===== src/rtl/float_add_sub_seq.sv =====
// Multi-cycle IEEE-style floating-point adder/subtractor (IDLE/ALIGN/ADD/NORM/ROUND/DONE).
// Round-to-nearest-even, denormals flushed to zero, canonical NaN on invalid operations.
module float_add_sub_seq #(
   parameter int EXP_W = 8,
   parameter int MAN_W = 23
) (
   input  logic                 clk,
   input  logic                 reset,
   input  logic                 execute,
   input  logic                 select,
   input  logic [EXP_W+MAN_W:0] A,
   input  logic [EXP_W+MAN_W:0] B,
   output logic [EXP_W+MAN_W:0] out,
   output logic                 busy,
   output logic                 done,
   output logic                 overflow,
   output logic                 underflow,
   output logic                 zero,
   output logic                 invalid
);
   localparam int W  = 1 + EXP_W + MAN_W;
   localparam int SW = MAN_W + 5;
   localparam int EW = EXP_W + 2;
   localparam logic [EW-1:0] EXP_MAX = EW'((1 << EXP_W) - 1);
   localparam logic [1:0] SP_NONE = 2'd0;
   localparam logic [1:0] SP_NAN  = 2'd1;
   localparam logic [1:0] SP_INF  = 2'd2;

   typedef enum logic [2:0] {S_IDLE, S_ALIGN, S_ADD, S_NORM, S_ROUND, S_DONE} state_t;

   state_t        state_q;
   logic [W-1:0]  a_q, b_q, res_q;
   logic          sign_q, sub_q, canc_q;
   logic [1:0]    spec_q;
   logic [EW-1:0] exp_q;
   logic [SW-1:0] big_q, small_q, sum_q, norm_q;
   logic [3:0]    flags_q;

   // Right shift keeping G/R and a sticky OR of everything shifted past R.
   function automatic logic [SW-1:0] align_f(input logic [SW-1:0] sig, input logic [EXP_W-1:0] d);
      logic [SW-1:0] sh;
      logic          lost;
      if ({{(32-EXP_W){1'b0}}, d} >= 32'(MAN_W + 3)) begin
         align_f = {{(SW-1){1'b0}}, |sig};
      end else begin
         sh      = sig >> d;
         lost    = |(sig & ~({SW{1'b1}} << d));
         align_f = {sh[SW-1:1], sh[0] | lost};
      end
   endfunction

   function automatic logic [EW-1:0] lzc_f(input logic [SW-1:0] v);
      logic          found;
      logic [EW-1:0] n;
      found = 1'b0;
      n     = {EW{1'b0}};
      for (int i = SW - 2; i >= 0; i--) begin
         if (found) begin
            n = n;
         end else if (v[i]) begin
            found = 1'b1;
         end else begin
            n = n + {{(EW-1){1'b0}}, 1'b1};
         end
      end
      return n;
   endfunction

   logic [EXP_W-1:0] ea_s, eb_s;
   logic [MAN_W-1:0] fa_s, fb_s;
   logic             a_zero_s, b_zero_s, a_inf_s, b_inf_s, a_nan_s, b_nan_s, a_big_s;
   logic [SW-1:0]    sig_a_s, sig_b_s;

   assign ea_s     = a_q[W-2:MAN_W];
   assign eb_s     = b_q[W-2:MAN_W];
   assign fa_s     = a_q[MAN_W-1:0];
   assign fb_s     = b_q[MAN_W-1:0];
   assign a_zero_s = (ea_s == {EXP_W{1'b0}});
   assign b_zero_s = (eb_s == {EXP_W{1'b0}});
   assign a_nan_s  = (&ea_s) & (|fa_s);
   assign b_nan_s  = (&eb_s) & (|fb_s);
   assign a_inf_s  = (&ea_s) & ~(|fa_s);
   assign b_inf_s  = (&eb_s) & ~(|fb_s);
   assign sig_a_s  = {1'b0, ~a_zero_s, a_zero_s ? {MAN_W{1'b0}} : fa_s, 3'b000};
   assign sig_b_s  = {1'b0, ~b_zero_s, b_zero_s ? {MAN_W{1'b0}} : fb_s, 3'b000};
   assign a_big_s  = {ea_s, sig_a_s} >= {eb_s, sig_b_s};

   logic          sign_d;
   logic [EW-1:0] exp_d;
   logic [SW-1:0] big_d, small_d;
   logic [1:0]    spec_d;

   // ALIGN: pick the larger magnitude and align the smaller significand to it.
   always_comb begin
      if (a_big_s) begin
         sign_d  = a_q[W-1];
         exp_d   = {2'b00, ea_s};
         big_d   = sig_a_s;
         small_d = align_f(sig_b_s, ea_s - eb_s);
      end else begin
         sign_d  = b_q[W-1];
         exp_d   = {2'b00, eb_s};
         big_d   = sig_b_s;
         small_d = align_f(sig_a_s, eb_s - ea_s);
      end
      if (a_nan_s | b_nan_s | (a_inf_s & b_inf_s & (a_q[W-1] ^ b_q[W-1]))) begin
         spec_d = SP_NAN;
      end else if (a_inf_s | b_inf_s) begin
         spec_d = SP_INF;
      end else begin
         spec_d = SP_NONE;
      end
   end

   logic [SW-1:0] sum_d, norm_d;
   logic [EW-1:0] lz_s, exp_n_d;
   logic          canc_d;

   // ADD and NORM datapaths.
   always_comb begin
      if (sub_q) begin
         sum_d = big_q - small_q;
      end else begin
         sum_d = big_q + small_q;
      end
      lz_s   = lzc_f(sum_q);
      canc_d = (sum_q == {SW{1'b0}});
      if (sum_q[SW-1]) begin
         norm_d  = {1'b0, sum_q[SW-1:2], sum_q[1] | sum_q[0]};
         exp_n_d = exp_q + {{(EW-1){1'b0}}, 1'b1};
      end else begin
         norm_d  = sum_q << lz_s;
         exp_n_d = exp_q - lz_s;
      end
   end

   logic             rnd_up_s;
   logic [MAN_W+1:0] man_r_s;
   logic [EW-1:0]    exp_r_s;
   logic [MAN_W-1:0] frac_r_s;
   logic [W-1:0]     res_d;
   logic [3:0]       flags_d;

   // ROUND: nearest-even, renormalise on mantissa carry, then resolve specials and range.
   always_comb begin
      rnd_up_s = norm_q[2] & (norm_q[1] | norm_q[0] | norm_q[3]);
      man_r_s  = {norm_q[SW-1], norm_q[SW-2:3]} + {{(MAN_W+1){1'b0}}, rnd_up_s};
      if (man_r_s[MAN_W+1]) begin
         exp_r_s  = exp_q + {{(EW-1){1'b0}}, 1'b1};
         frac_r_s = man_r_s[MAN_W:1];
      end else begin
         exp_r_s  = exp_q;
         frac_r_s = man_r_s[MAN_W-1:0];
      end
      if (spec_q == SP_NAN) begin
         res_d   = {1'b0, {EXP_W{1'b1}}, 1'b1, {(MAN_W-1){1'b0}}};
         flags_d = 4'b0001;
      end else if (spec_q == SP_INF) begin
         res_d   = {sign_q, {EXP_W{1'b1}}, {MAN_W{1'b0}}};
         flags_d = 4'b0000;
      end else if (canc_q) begin
         res_d   = {W{1'b0}};
         flags_d = 4'b0010;
      end else if (exp_r_s[EW-1] || (exp_r_s == {EW{1'b0}})) begin
         res_d   = {W{1'b0}};
         flags_d = 4'b0110;
      end else if (exp_r_s >= EXP_MAX) begin
         res_d   = {sign_q, {EXP_W{1'b1}}, {MAN_W{1'b0}}};
         flags_d = 4'b1000;
      end else begin
         res_d   = {sign_q, exp_r_s[EXP_W-1:0], frac_r_s};
         flags_d = 4'b0000;
      end
   end

   // Sequencer, pipeline registers and registered outputs.
   always_ff @(posedge clk or negedge reset) begin
      if (!reset) begin
         state_q   <= S_IDLE;
         a_q       <= {W{1'b0}};
         b_q       <= {W{1'b0}};
         res_q     <= {W{1'b0}};
         sign_q    <= 1'b0;
         sub_q     <= 1'b0;
         canc_q    <= 1'b0;
         spec_q    <= SP_NONE;
         exp_q     <= {EW{1'b0}};
         big_q     <= {SW{1'b0}};
         small_q   <= {SW{1'b0}};
         sum_q     <= {SW{1'b0}};
         norm_q    <= {SW{1'b0}};
         flags_q   <= 4'b0000;
         out       <= {W{1'b0}};
         busy      <= 1'b0;
         done      <= 1'b0;
         overflow  <= 1'b0;
         underflow <= 1'b0;
         zero      <= 1'b0;
         invalid   <= 1'b0;
      end else begin
         done <= 1'b0;
         case (state_q)
            S_IDLE: begin
               if (execute) begin
                  a_q       <= A;
                  b_q       <= {B[W-1] ^ select, B[W-2:0]};
                  busy      <= 1'b1;
                  overflow  <= 1'b0;
                  underflow <= 1'b0;
                  zero      <= 1'b0;
                  invalid   <= 1'b0;
                  state_q   <= S_ALIGN;
               end
            end
            S_ALIGN: begin
               sign_q  <= sign_d;
               exp_q   <= exp_d;
               big_q   <= big_d;
               small_q <= small_d;
               sub_q   <= a_q[W-1] ^ b_q[W-1];
               spec_q  <= spec_d;
               state_q <= S_ADD;
            end
            S_ADD: begin
               sum_q   <= sum_d;
               state_q <= S_NORM;
            end
            S_NORM: begin
               norm_q  <= norm_d;
               exp_q   <= exp_n_d;
               canc_q  <= canc_d;
               state_q <= S_ROUND;
            end
            S_ROUND: begin
               res_q   <= res_d;
               flags_q <= flags_d;
               state_q <= S_DONE;
            end
            S_DONE: begin
               out       <= res_q;
               {overflow, underflow, zero, invalid} <= flags_q;
               done      <= 1'b1;
               busy      <= 1'b0;
               state_q   <= S_IDLE;
            end
            default: begin
               busy    <= 1'b0;
               state_q <= S_IDLE;
            end
         endcase
      end
   end
endmodule


===== config.mk =====
export PLATFORM = asap7
export DESIGN_NAME = float_add_sub_seq
export DESIGN_NICKNAME = d
export VERILOG_FILES = /design/src/rtl/float_add_sub_seq.sv
export SDC_FILE = /design/constraint.sdc
export NUM_CORES = 1
export LEC_CHECK = 0
export BUFFER_PORTS_ARGS = -buffer_cell BUFx2_ASAP7_75t_R
export CORE_UTILIZATION = 51
export CORNER = BC
export CTS_BUF_LIST = BUFx8_ASAP7_75t_R
export DETAILED_ROUTE_END_ITERATION = 16
export HOLD_SLACK_MARGIN = 12.0
export PLACE_DENSITY = 0.7
export RECOVER_POWER = 50
export SYNTH_ARGS = -nofsm -noshare
export SYNTH_HDL_FRONTEND = slang
export SYNTH_SLANG_ARGS = --single-unit

===== constraint.sdc =====
# times in ps, capacitances in fF
create_clock -name clk -period 1295 [get_ports clk]
set_clock_uncertainty 5 [all_clocks]
set_input_delay 194.25 -clock clk [delete_from_list [all_inputs] [get_ports clk]]
set_output_delay 194.25 -clock clk [all_outputs]
set_load 5 [all_outputs]

=== After elaboration in Yosys (flattened, before gate mapping) ===
Cells that the tools add are included.
Widths: inputs -> output; s select.

* Output and inout bits: 38
* Flip-flop bits (word level): 268

* $add $sub $neg: 33
* $lt $le $gt $ge: 4
* Shift operators: 5
* Eq/ne operators: 8
* Reductions and logical operators: 20
* Bitwise operators: 26
* Muxes and demuxes: 140

{| class="wikitable"
|+ Operators by type and width
! kind !! count
|-
| $mux 10 || 54
|-
| $add 10x1->10 const B || 27
|-
| $mux 28 || 5
|-
| $mux 32 || 4
|-
| $mux 23 || 3
|-
| $and 27x28->28 || 2
|-
| $mux 1 || 56
|-
| $not 28->28 || 2
|-
| $reduce_or 28->1 || 2
|-
| $shl 28x8->28 const A || 2
|-
| $shr 27x8->28 || 2
|-
| $reduce_or 24->1 || 2
|-
| $reduce_or 23->1 || 2
|-
| $ge 36x36->1 || 1
|-
| $mux 31 || 1
|-
| $add 28x28->28 || 1
|-
| $logic_not 28->1 || 1
|-
| $shl 28x10->28 || 1
|-
| $sub 28x28->28 || 1
|-
| $mux 27 || 1
|-
| $add 25x1->25 || 1
|-
| $mux 4 || 5
|-
| $pmux 10 s2 || 1
|-
| $ge 8x5->1 const B || 2
|-
| other kinds (26) || 57
|}

=== Logic depth before layout (Yosys ltp) ===
Gate-level depths: netlist of run 1.

* Depth after elaboration: 82
* Gate-level depth with buffers: 19

=== Worst setup path after synthesis of run 1 ===
Ideal clock, no wire load.

* Path type: reg-to-reg
* From: register small_q[0]
* To: register sum_q[24]
* Arrival: 449.8 ps
* Setup time: 14.8 ps
* Required time: 1275.2 ps
* Setup slack: 825.5 ps
* Buffers on the path: 2
* Cell stages (with the launch flop): 20
* Cells stage by stage: DFFASRHQNx1 -> BUFx2 -> AND4x1 -> BUFx2 -> AO21x1 -> XNOR2x2 -> OA211x2 -> AOI21x1 -> AO32x1 -> FAx1 -> MAJx2 -> MAJx2 -> OA211x2 -> OR4x1 -> AO21x1 -> AO221x1 -> NAND3x1 -> AO21x1 -> XNOR2x2 -> AO21x1

* Cells in the longest elaborated chain, start to end: 2

{| class="wikitable"
|+ Ends and longest elaborated chain
! what !! line !! RTL
|-
| from (decl) || 36 || <nowiki>logic [SW-1:0] big_q, small_q, sum_q, norm_q;</nowiki>
|-
| from (signal assigned) || 189 || <nowiki>small_q <= {SW{1'b0}};</nowiki>
|-
| from (signal assigned) || 219 || <nowiki>small_q <= small_d;</nowiki>
|-
| $add 28x28->28 / $sub 28x28->28 (equally long branches) || 124, 122 ||
|-
| $mux 28 (*) || 121 || <nowiki>if (sub_q) begin</nowiki>
|-
| to (signal assigned) || 190 || <nowiki>sum_q <= {SW{1'b0}};</nowiki>
|-
| to (signal assigned) || 225 || <nowiki>sum_q <= sum_d;</nowiki>
|-
| to (decl) || 36 ||
|}

Every way passes the cells marked *; elsewhere a longest branch is shown, timed or not.
A chain may end at the register's enable or synchronous reset.

==> metrics, run 1 <==
outcome=complete, but fails checks; failing checks=capacitance limit, slew limit; vias in the first global route=21900; Max Clk Rate=1680 MHz; cell repeated most along the worst path=AO21x1; vias per inst=8.345; DRC violations left=0; Routed WL per cell=2.662 um; WP data required=1343 ps; CTS tree=done; Max-cap violations=3; CP arrival=643 ps; total number of vias=25410; Hold Path Sink=invalid; R2R Path End=sum_q[24]; CTS Sinks=262; mapped cell area=327.6 um^2; Storage cell area=99.32 um^2; clk buf depth=3; Yosys reg bits=262; ys async rst share=100.0%; proportion of layout cells with a drive suffix above 1=29.91%; Starting Density=51.62%; H-tree lvl count=1; sequential share of the synthesized area=30.32%; # IOs=106; number of synthesis warnings=1; final setup TNS=0 ps; clock latency on the worst-skew pair=70 ps; endpoints failing hold=0; die footprint=747.7 um^2; Worst Max-Slew Pin Slew=414.4 ps; area share of the largest cell type after synthesis=30.32%; Worst Setup Path Type=reg2reg; antenna-violating nets left=0; hold_buf cts=0; Yosys top cell by area=DFFASRHQNx1; relative slew slack=-29.51%; post-CTS setup buffer count=0; first-pass GRT wire length=12100 um; root buffer cell=BUFx8; worst reg2reg path depth=17; Area Overhead vs Synth=5.653%; max-slew violation count=327; Worst-path clk slew=14 ps; RSZ-0062 raised after global routing=false; Post-synth top flop=DFFASRHQNx1; DIE WIDTH=27.34 um; chip height=27.34 um; routed wire length=8106 um; crit path from=sub_q; Port-buffer cells=105; Worst R2R Start=sub_q; Cell Chain, Critical Path=INVx1, AO31x2, XOR2x2, OA211x2, AOI21x1, AO32x1, FAx1, MAJx2, MAJx2, OA211x2, OR4x1, AO21x1, AO221x1, NAND3x1, AO21x1, XNOR2x2, AO21x1; Worst setup SP type=flip-flop; Synth Instances=2603; # setup viols final=0; Final min period=595.2 ps; GRT overflow=0; DRT iter0 DRCs=917; cts repair resizes=0; GPL Wtd Cong=0.6245; Pre-antenna DRT Iters=5; CP endpoint kind=flip-flop; fin nets=2864; # fillers=3449; crit path max fanout=29; commonest non-fill, non-tap cell in the layout=AO21x1; slowest stage delay, CP=105 ps; largest net degree at the start of global routing=112; Tot GR Track Use=12.65%; Critical-path top delay cell=INVx1; Rows=93; Multi-input gate area=202.7 um^2; period utilization=45.96%; CTS Buf Count=31; top cells by area, synth=DFFASRHQNx1, AO21x1, OA21x2; Register-to-Register Setup Slack=700 ps; ant diodes=0; Avg Cell Area, Syn=0.1258 um^2; final cell count without fillers=3045; Core ar.=634.6 um^2; HPWL reported at the end of detailed placement=6142 um; Yosys cell types=47; worst hold path cell count=1; commonest cells after routing, fill and taps aside=AO21x1, DFFASRHQNx1, TIEHIx1; Hold Path Class=reg2reg; Hold Path Origin=invalid; Placed Instances=2990
==> cell families after synthesis <==
group | synth area share, %
buffers and inverters | 7.780
AND/OR/NAND/NOR | 23.06
AO/OA/AOI/OAI | 31.55
XOR/XNOR | 5.777
flip-flops | 30.32
adder cells (fa/ha/maj) | 1.495
other | 0.01335
==> metal layers <==
| layer | vias to the layer above | track usage, % | wire, um |
|---|---|---|---|
| M3 | 1801 | 27.34 | 4187 |
| M4 | 194 | 2.583 | 904 |
| M2 | 14100 | 28.89 | 2758 |
| M7 | - | 0 | 0 |
| M1 | 9316 | - | - |
| M5 | 2 | 2.613 | 253 |
| M6 | 0 | 0 | 3 |
==> worst max-delay path: cells and delay by family, from the launching register on <==
family | cells | cell delay, ps
adder cells (fa/ha/maj) | 3 | 74
buffers and inverters | 1 | 105
AO/OA/AOI/OAI | 9 | 208
XOR/XNOR | 2 | 45
flip-flops | 1 | 86
AND/OR/NAND/NOR | 2 | 46
==> synth_stat cells (all sizes together), types with 5 or more instances <==
library cell / count
MAJ: 28
AO31: 7
NOR2: 126
OR2: 47
AND3: 119
AO21: 332
XNOR2: 90
OAI21: 59
AND2: 168
NAND2: 168
AND4: 68
OA21: 171
INV: 201
FA: 6
AO32: 50
AOI211: 16
AOI22: 6
OR3: 90
XOR2: 28
OAI22: 14
BUF: 225
OR5: 5
OR4: 16
DFFASRHQN: 262
NAND3: 6
AO22: 25
AOI221: 12
AO221: 42
OA211: 99
OA22: 12
AO211: 9
AOI21: 70
AND5: 13
NOR3: 5
==> layout make-up <==
| type | count | area share (%) |
|---|---|---|
| Inverter | 201 | 2.544 |
| Multi-Input combinational cell | 1914 | 58.58 |
| Tie cell | 262 | 3.311 |
| Timing Repair Buffer | 118 | 2.603 |
| Clock inverter | 15 | 0.2822 |
| Clock buffer | 40 | 2.022 |
| Sequential cell | 262 | 28.70 |
| Tap cell | 233 | 1.963 |
==> how the worst max path moves through the flow <==
stage / endpoint / cells after the start / slack [ps]
after floorplan: sum_q[24] / 19 / 825
after global placement: sum_q[24] / 17 / 716
after detailed placement: sum_q[24] / 17 / 710
after CTS: sum_q[24] / 17 / 704
after global routing: sum_q[24] / 17 / 685
final: sum_q[24] / 17 / 700
==> flip-flops by register name, summed over array words and instances (netlist names), 2 cells and up <==
| register | flops |
|---|---|
| a_q | 32 |
| b_q | 32 |
| out | 32 |
| res_q | 32 |
| sum_q | 28 |
| norm_q | 27 |
| small_q | 27 |
| big_q | 24 |
| exp_q | 10 |
| flags_q | 4 |
| state_q | 3 |
| spec_q | 2 |
==> through the flow <==
step | instance area [um^2] | setup slack (ps) | utilization (%) | hold slack, ps
finish | 346.1 | 699.8 | 54.54 | 34.43
global route | 346.1 | 685.0 | 54.54 | 35.54
CTS | 346.4 | 704.0 | 54.59 | 34.22
detailed placement | 338.4 | 710.0 | 53.33 | 33.74
global placement | 338.0 | 716.1 | 53.26 | 33.67
floorplan | 339.0 | 825.5 | - | 32.05
Power of run 1 is not shown: default switching activity piles up to over one toggle a cycle in this logic, so the estimate is an artifact.
==> inputs of run 2 (changes only) <==
- PLACE_DENSITY: 0.7 -> 0.73
- clock period: 1295 -> 531 ps (I/O delays scaled with it)
==> run 2 against run 1 <==
Against the previous run: the flow still finishes with violations (capacitance limit, slew limit); register-to-register slack got worse by 660 ps; first-iteration DRC count shrank 9.8%; global-route usage is 0.25 points higher; die area is the same; sequential cell count stayed put; via count increased by 1.8%; sequential share of layout area fell by 0.21 points.
==> metrics, run 2 (synthesis gave the netlist of run 1 again) <==
outcome=complete, but fails checks (unchanged); failing checks=capacitance limit, slew limit (unchanged); Max-cap violations=1 (was 3); grt M3 use=27.24% (was 27.34%); CP endpoint kind=flip-flop (unchanged); Max Clk Rate=2032 MHz (was 1680 MHz); GRT overflow=0 (unchanged); Fin Hold WS=21.11 ps (was 34.43 ps); GPL Wtd Cong=0.6495 (was 0.6245); Rows=93 (unchanged); crit path max fanout=8 (was 29); HPWL reported at the end of detailed placement=6169 um (was 6142 um); relative slew slack=-37.36% (was -29.51%); Hold Path Class=in2reg (was reg2reg); clk buf depth=3 (unchanged); period utilization=92.68% (was 45.96%); largest net degree at the start of global routing=103 (was 112); antenna-violating nets left=0 (unchanged); # IOs=106 (unchanged); Pre-antenna DRT Iters=4 (was 5); Final Cell Area=348.6 um^2 (was 346.1 um^2); die footprint=747.7 um^2 (unchanged); ant diodes=0 (unchanged); Worst-path clk slew=12 ps (was 14 ps); max-slew violation count=150 (was 327); grt M4 use=3.097% (was 2.583%); Area Overhead vs Synth=6.427% (was 5.653%); DIE WIDTH=27.34 um (unchanged); crit path from=small_q[0] (was sub_q); first-pass GRT wire length=12360 um (was 12100 um); Worst Setup Path Type=reg2reg (unchanged); Worst R2R Start=small_q[0] (was sub_q); Worst Max-Slew Pin Slew=439.5 ps (was 414.4 ps); DRC violations left=0 (unchanged); CTS Sinks=262 (unchanged); Tot GR Track Use=12.90% (was 12.65%); post-CTS setup buffer count=0 (unchanged); hold_buf cts=0 (unchanged); Post-Route Utilization=54.94% (was 54.54%); WP data required=574 ps (was 1343 ps); M4 wire length=1011 um (was 904 um); Worst setup SP type=flip-flop (unchanged); M2 GRT Util=29.43% (was 28.89%); routed wire length=8163 um (was 8106 um); CP arrival=535 ps (was 643 ps); fin nets=2893 (was 2864); total number of vias=25880 (was 25410); commonest cells after routing, fill and taps aside=AO21x1, DFFASRHQNx1, TIEHIx1 (unchanged); clock latency on the worst-skew pair=66 ps (was 70 ps); DRT iter0 DRCs=827 (was 917); Hold Path Origin=B[7] (was invalid); Core ar.=634.6 um^2 (unchanged); # setup viols final=0 (unchanged); proportion of layout cells with a drive suffix above 1=30.47% (was 29.91%); vias per inst=8.415 (was 8.345); M3 WL=4175 um (was 4187 um); commonest non-fill, non-tap cell in the layout=AO21x1 (unchanged); RSZ-0062 raised after global routing=false (unchanged); Final min period=492.1 ps (was 595.2 ps); endpoints failing hold=0 (unchanged); vias in the first global route=22300 (was 21900); Routed WL per cell=2.655 um (was 2.662 um); CTS tree=done (unchanged); placed cell area=340.6 um^2 (was 338.4 um^2); grt peak-use layer=M2 (unchanged); final setup TNS=0 ps (unchanged); H-tree lvl count=2 (was 1); chip height=27.34 um (unchanged); cts repair resizes=0 (unchanged); Port-buffer cells=105 (unchanged); Starting Density=51.62% (unchanged); root buffer cell=BUFx8 (unchanged); CTS Buf Count=34 (was 31); wl on M2=2700 um (was 2758 um)
==> run 2: layer usage <==
metal	share of wire, %	up-vias
M1	-	9376
M5	3.4	4
M6	0.012	0
M7	0	-
M4	12	233
M3	51	2058
M2	33	14210
==> run 2: stage by stage <==
step / setup slack [ps] / cells
6_report: 38.86 / 3075
5_1_grt: 30.44 / 3075
4_1_cts: 43.37 / 3075
3_5_place_dp: 50.52 / 3016
3_3_place_gp: 53.84 / 3016
2_1_floorplan: 61.47 / 2864
==> run 2: cell type report <==
cell class	instances	area, um^2
clock buffer	39	6.823
clock inverter	20	1.414
fill	3294	285.9
inverter	201	8.821
multi-input combinational	1914	202.7
sequential	262	99.32
tap	233	6.794
tie	262	11.46
timing repair buffer	144	11.27
==> run 2: worst paths after layout <==
kind	end	slack, ps	cells past startpoint
setup / recovery	sum_q[24]	39	17
hold / removal	b_q[7]	21	2
setup reg to reg	sum_q[24]	39	17
hold reg to reg	zero	34	1
max in group asynchronous	res_q[27]	225	2
min in group asynchronous	a_q[1]	60	1
==> run 2: worst max-delay path, stage by stage (launching register included) <==
cell,delay [ps]
DFFASRHQNx1,59
AND4x1,47
AND3x1,37
XNOR2x2,29
NAND2x1,7
AO32x1,23
AO32x1,24
FAx1,22
MAJx2,28
MAJx2,24
OA211x2,24
OR4x1,31
AO21x1,20
AO221x1,23
NAND3x1,15
AO21x1,17
XNOR2x2,21
AO21x1,13
Power of run 2 is left out for the same reason.
==> inputs of run 3 (changes only) <==
- REMOVE_ABC_BUFFERS: default -> 1
- SLEW_MARGIN: default -> 5
==> run 3 against run 2 <==
Against the previous run: the run now ends clean; non-clock buffer count grew 2; utilization grew 0.14 points; via count shrank 0.71%; worst hold slack lost 0.14 ps; cell count is the same; critical path depth is the same; register-to-register slack gained 3 ps; design area grew 0.26%; highest routed layer unchanged; critical path type unchanged; routed wire length shrank 3.1%.
==> metrics, run 3 (synthesis gave the netlist of run 1 again) <==
HPWL reported at the end of detailed placement=5967 um (was 6169 um); proportion of layout cells with a drive suffix above 1=30.61% (was 30.47%); GPL Wtd Cong=0.6059 (was 0.6495); clk buf depth=3 (unchanged); die footprint=747.7 um^2 (unchanged); # IOs=106 (unchanged); M2 GRT Util=28.00% (was 29.43%); Hold Path Origin=A[31] (was B[7]); Worst Max-Slew Pin Slew=270.7 ps (was 439.5 ps); Routed WL per cell=2.573 um (was 2.655 um); Post-Route Utilization=55.08% (was 54.94%); Area Overhead vs Synth=6.707% (was 6.427%); Pre-antenna DRT Iters=4 (unchanged); final cell count without fillers=3075 (unchanged); crit path max fanout=9 (was 8); RSZ-0062 raised after global routing=false (unchanged); outcome=finished clean (was complete, but fails checks); grt peak-use layer=M2 (unchanged); wl on M2=2633 um (was 2700 um); CTS Sinks=262 (unchanged); grt M4 use=2.494% (was 3.097%); period utilization=92.20% (was 92.68%); worst reg2reg path depth=17 (unchanged); endpoints failing hold=0 (unchanged); Worst R2R Start=small_q[1] (was small_q[0]); Worst setup SP type=flip-flop (unchanged); DRT iter0 DRCs=808 (was 827); total number of vias=25690 (was 25880); # setup viols final=0 (unchanged); DIE WIDTH=27.34 um (unchanged); chip height=27.34 um (unchanged); antenna-violating nets left=0 (unchanged); vias per inst=8.355 (was 8.415); Hold Path Class=in2reg (unchanged); R2R Path End=sum_q[24] (unchanged); routed wire length=7912 um (was 8163 um); clock latency on the worst-skew pair=66 ps (about the same); cts repair resizes=0 (unchanged); relative slew slack=15.40% (was -37.36%); CP arrival=536 ps (was 535 ps); Register-to-Register Setup Slack=41 ps (was 39 ps); Worst Setup Path Type=reg2reg (unchanged); M4 wire length=865 um (was 1011 um); Max Clk Rate=2043 MHz (was 2032 MHz); CTS tree=done (unchanged); H-tree lvl count=2 (unchanged); post-CTS setup buffer count=0 (unchanged); hold_buf cts=0 (unchanged); Hold Path Sink=a_q[31] (was b_q[7]); GRT overflow=0 (unchanged); Final min period=489.6 ps (was 492.1 ps); commonest non-fill, non-tap cell in the layout=AO21x1 (unchanged); root buffer cell=BUFx8 (unchanged); M3 WL=4085 um (was 4175 um); Starting Density=51.62% (unchanged); CTS Buf Count=34 (unchanged); final setup TNS=0 ps (unchanged); max-slew violation count=0 (was 150); Core ar.=634.6 um^2 (unchanged); DRC violations left=0 (unchanged); Worst-path clk slew=12 ps (about the same); CP endpoint kind=flip-flop (unchanged); grt M3 use=26.49% (was 27.24%); Placed Instances=3018 (was 3016); fin nets=2895 (was 2893); Rows=93 (unchanged); worst hold path cell count=2 (unchanged); vias in the first global route=22440 (was 22300); first-pass GRT wire length=12000 um (was 12360 um); Tot GR Track Use=12.41% (was 12.90%); WP data required=577 ps (was 574 ps); Max-cap violations=0 (was 1); Port-buffer cells=105 (unchanged); commonest cells after routing, fill and taps aside=AO21x1, DFFASRHQNx1, TIEHIx1 (unchanged); ant diodes=0 (unchanged); largest net degree at the start of global routing=77 (was 103); # fillers=3346 (was 3294)
## run 3: routing by layer
layer	vias up	share of wire, %
M4	256	11
M7	-	0
M6	0	0.013
M1	9378	-
M3	1913	52
M5	2	4.1
M2	14140	33
## run 3: metrics by stage
step	worst slack [ps]	instance area, um^2	hold slack [ps]
floorplan	-185.5	322.3	32.05
global placement	54.44	340.8	33.94
detailed placement	46.87	340.8	33.88
CTS	43.01	349.8	16.54
global route	28.33	349.6	17.58
finish	41.44	349.6	20.97
## run 3: layout make-up
| type | count | area [um^2] | share of cell area, % |
|---|---|---|---|
| clock buffer | 42 | 7.348 | 2.102 |
| clock inverter | 15 | 1.662 | 0.4755 |
| inverter | 201 | 8.821 | 2.523 |
| multi-input combinational | 1914 | 202.7 | 58.00 |
| sequential | 262 | 99.32 | 28.41 |
| tap | 233 | 6.794 | 1.944 |
| tie | 262 | 11.46 | 3.278 |
| timing repair buffer | 146 | 11.42 | 3.266 |
## run 3: how the worst max path moves through the flow
stage | startpoint | to | slack (ps) | cells past startpoint
after floorplan | b_q[24] | small_q[0] | -185 | 10
after global placement | small_q[1] | sum_q[24] | 54 | 17
after detailed placement | small_q[1] | sum_q[24] | 47 | 17
after CTS | small_q[1] | sum_q[24] | 43 | 17
after global routing | small_q[1] | sum_q[24] | 28 | 17
final | small_q[1] | sum_q[24] | 41 | 17
## run 3: worst max-delay path, cell delays in order (launching register included)
cell	delay (ps)
DFFASRHQNx1	56
AND4x1	49
AND3x1	39
XNOR2x2	30
NAND2x1	7
AO32x1	23
AO32x1	25
FAx1	22
MAJx2	28
MAJx2	23
OA211x2	24
OR4x1	31
AO21x1	20
AO221x1	23
NAND3x1	15
AO21x1	17
XNOR2x2	21
AO21x1	13
Power of run 3 is left out for the same reason.
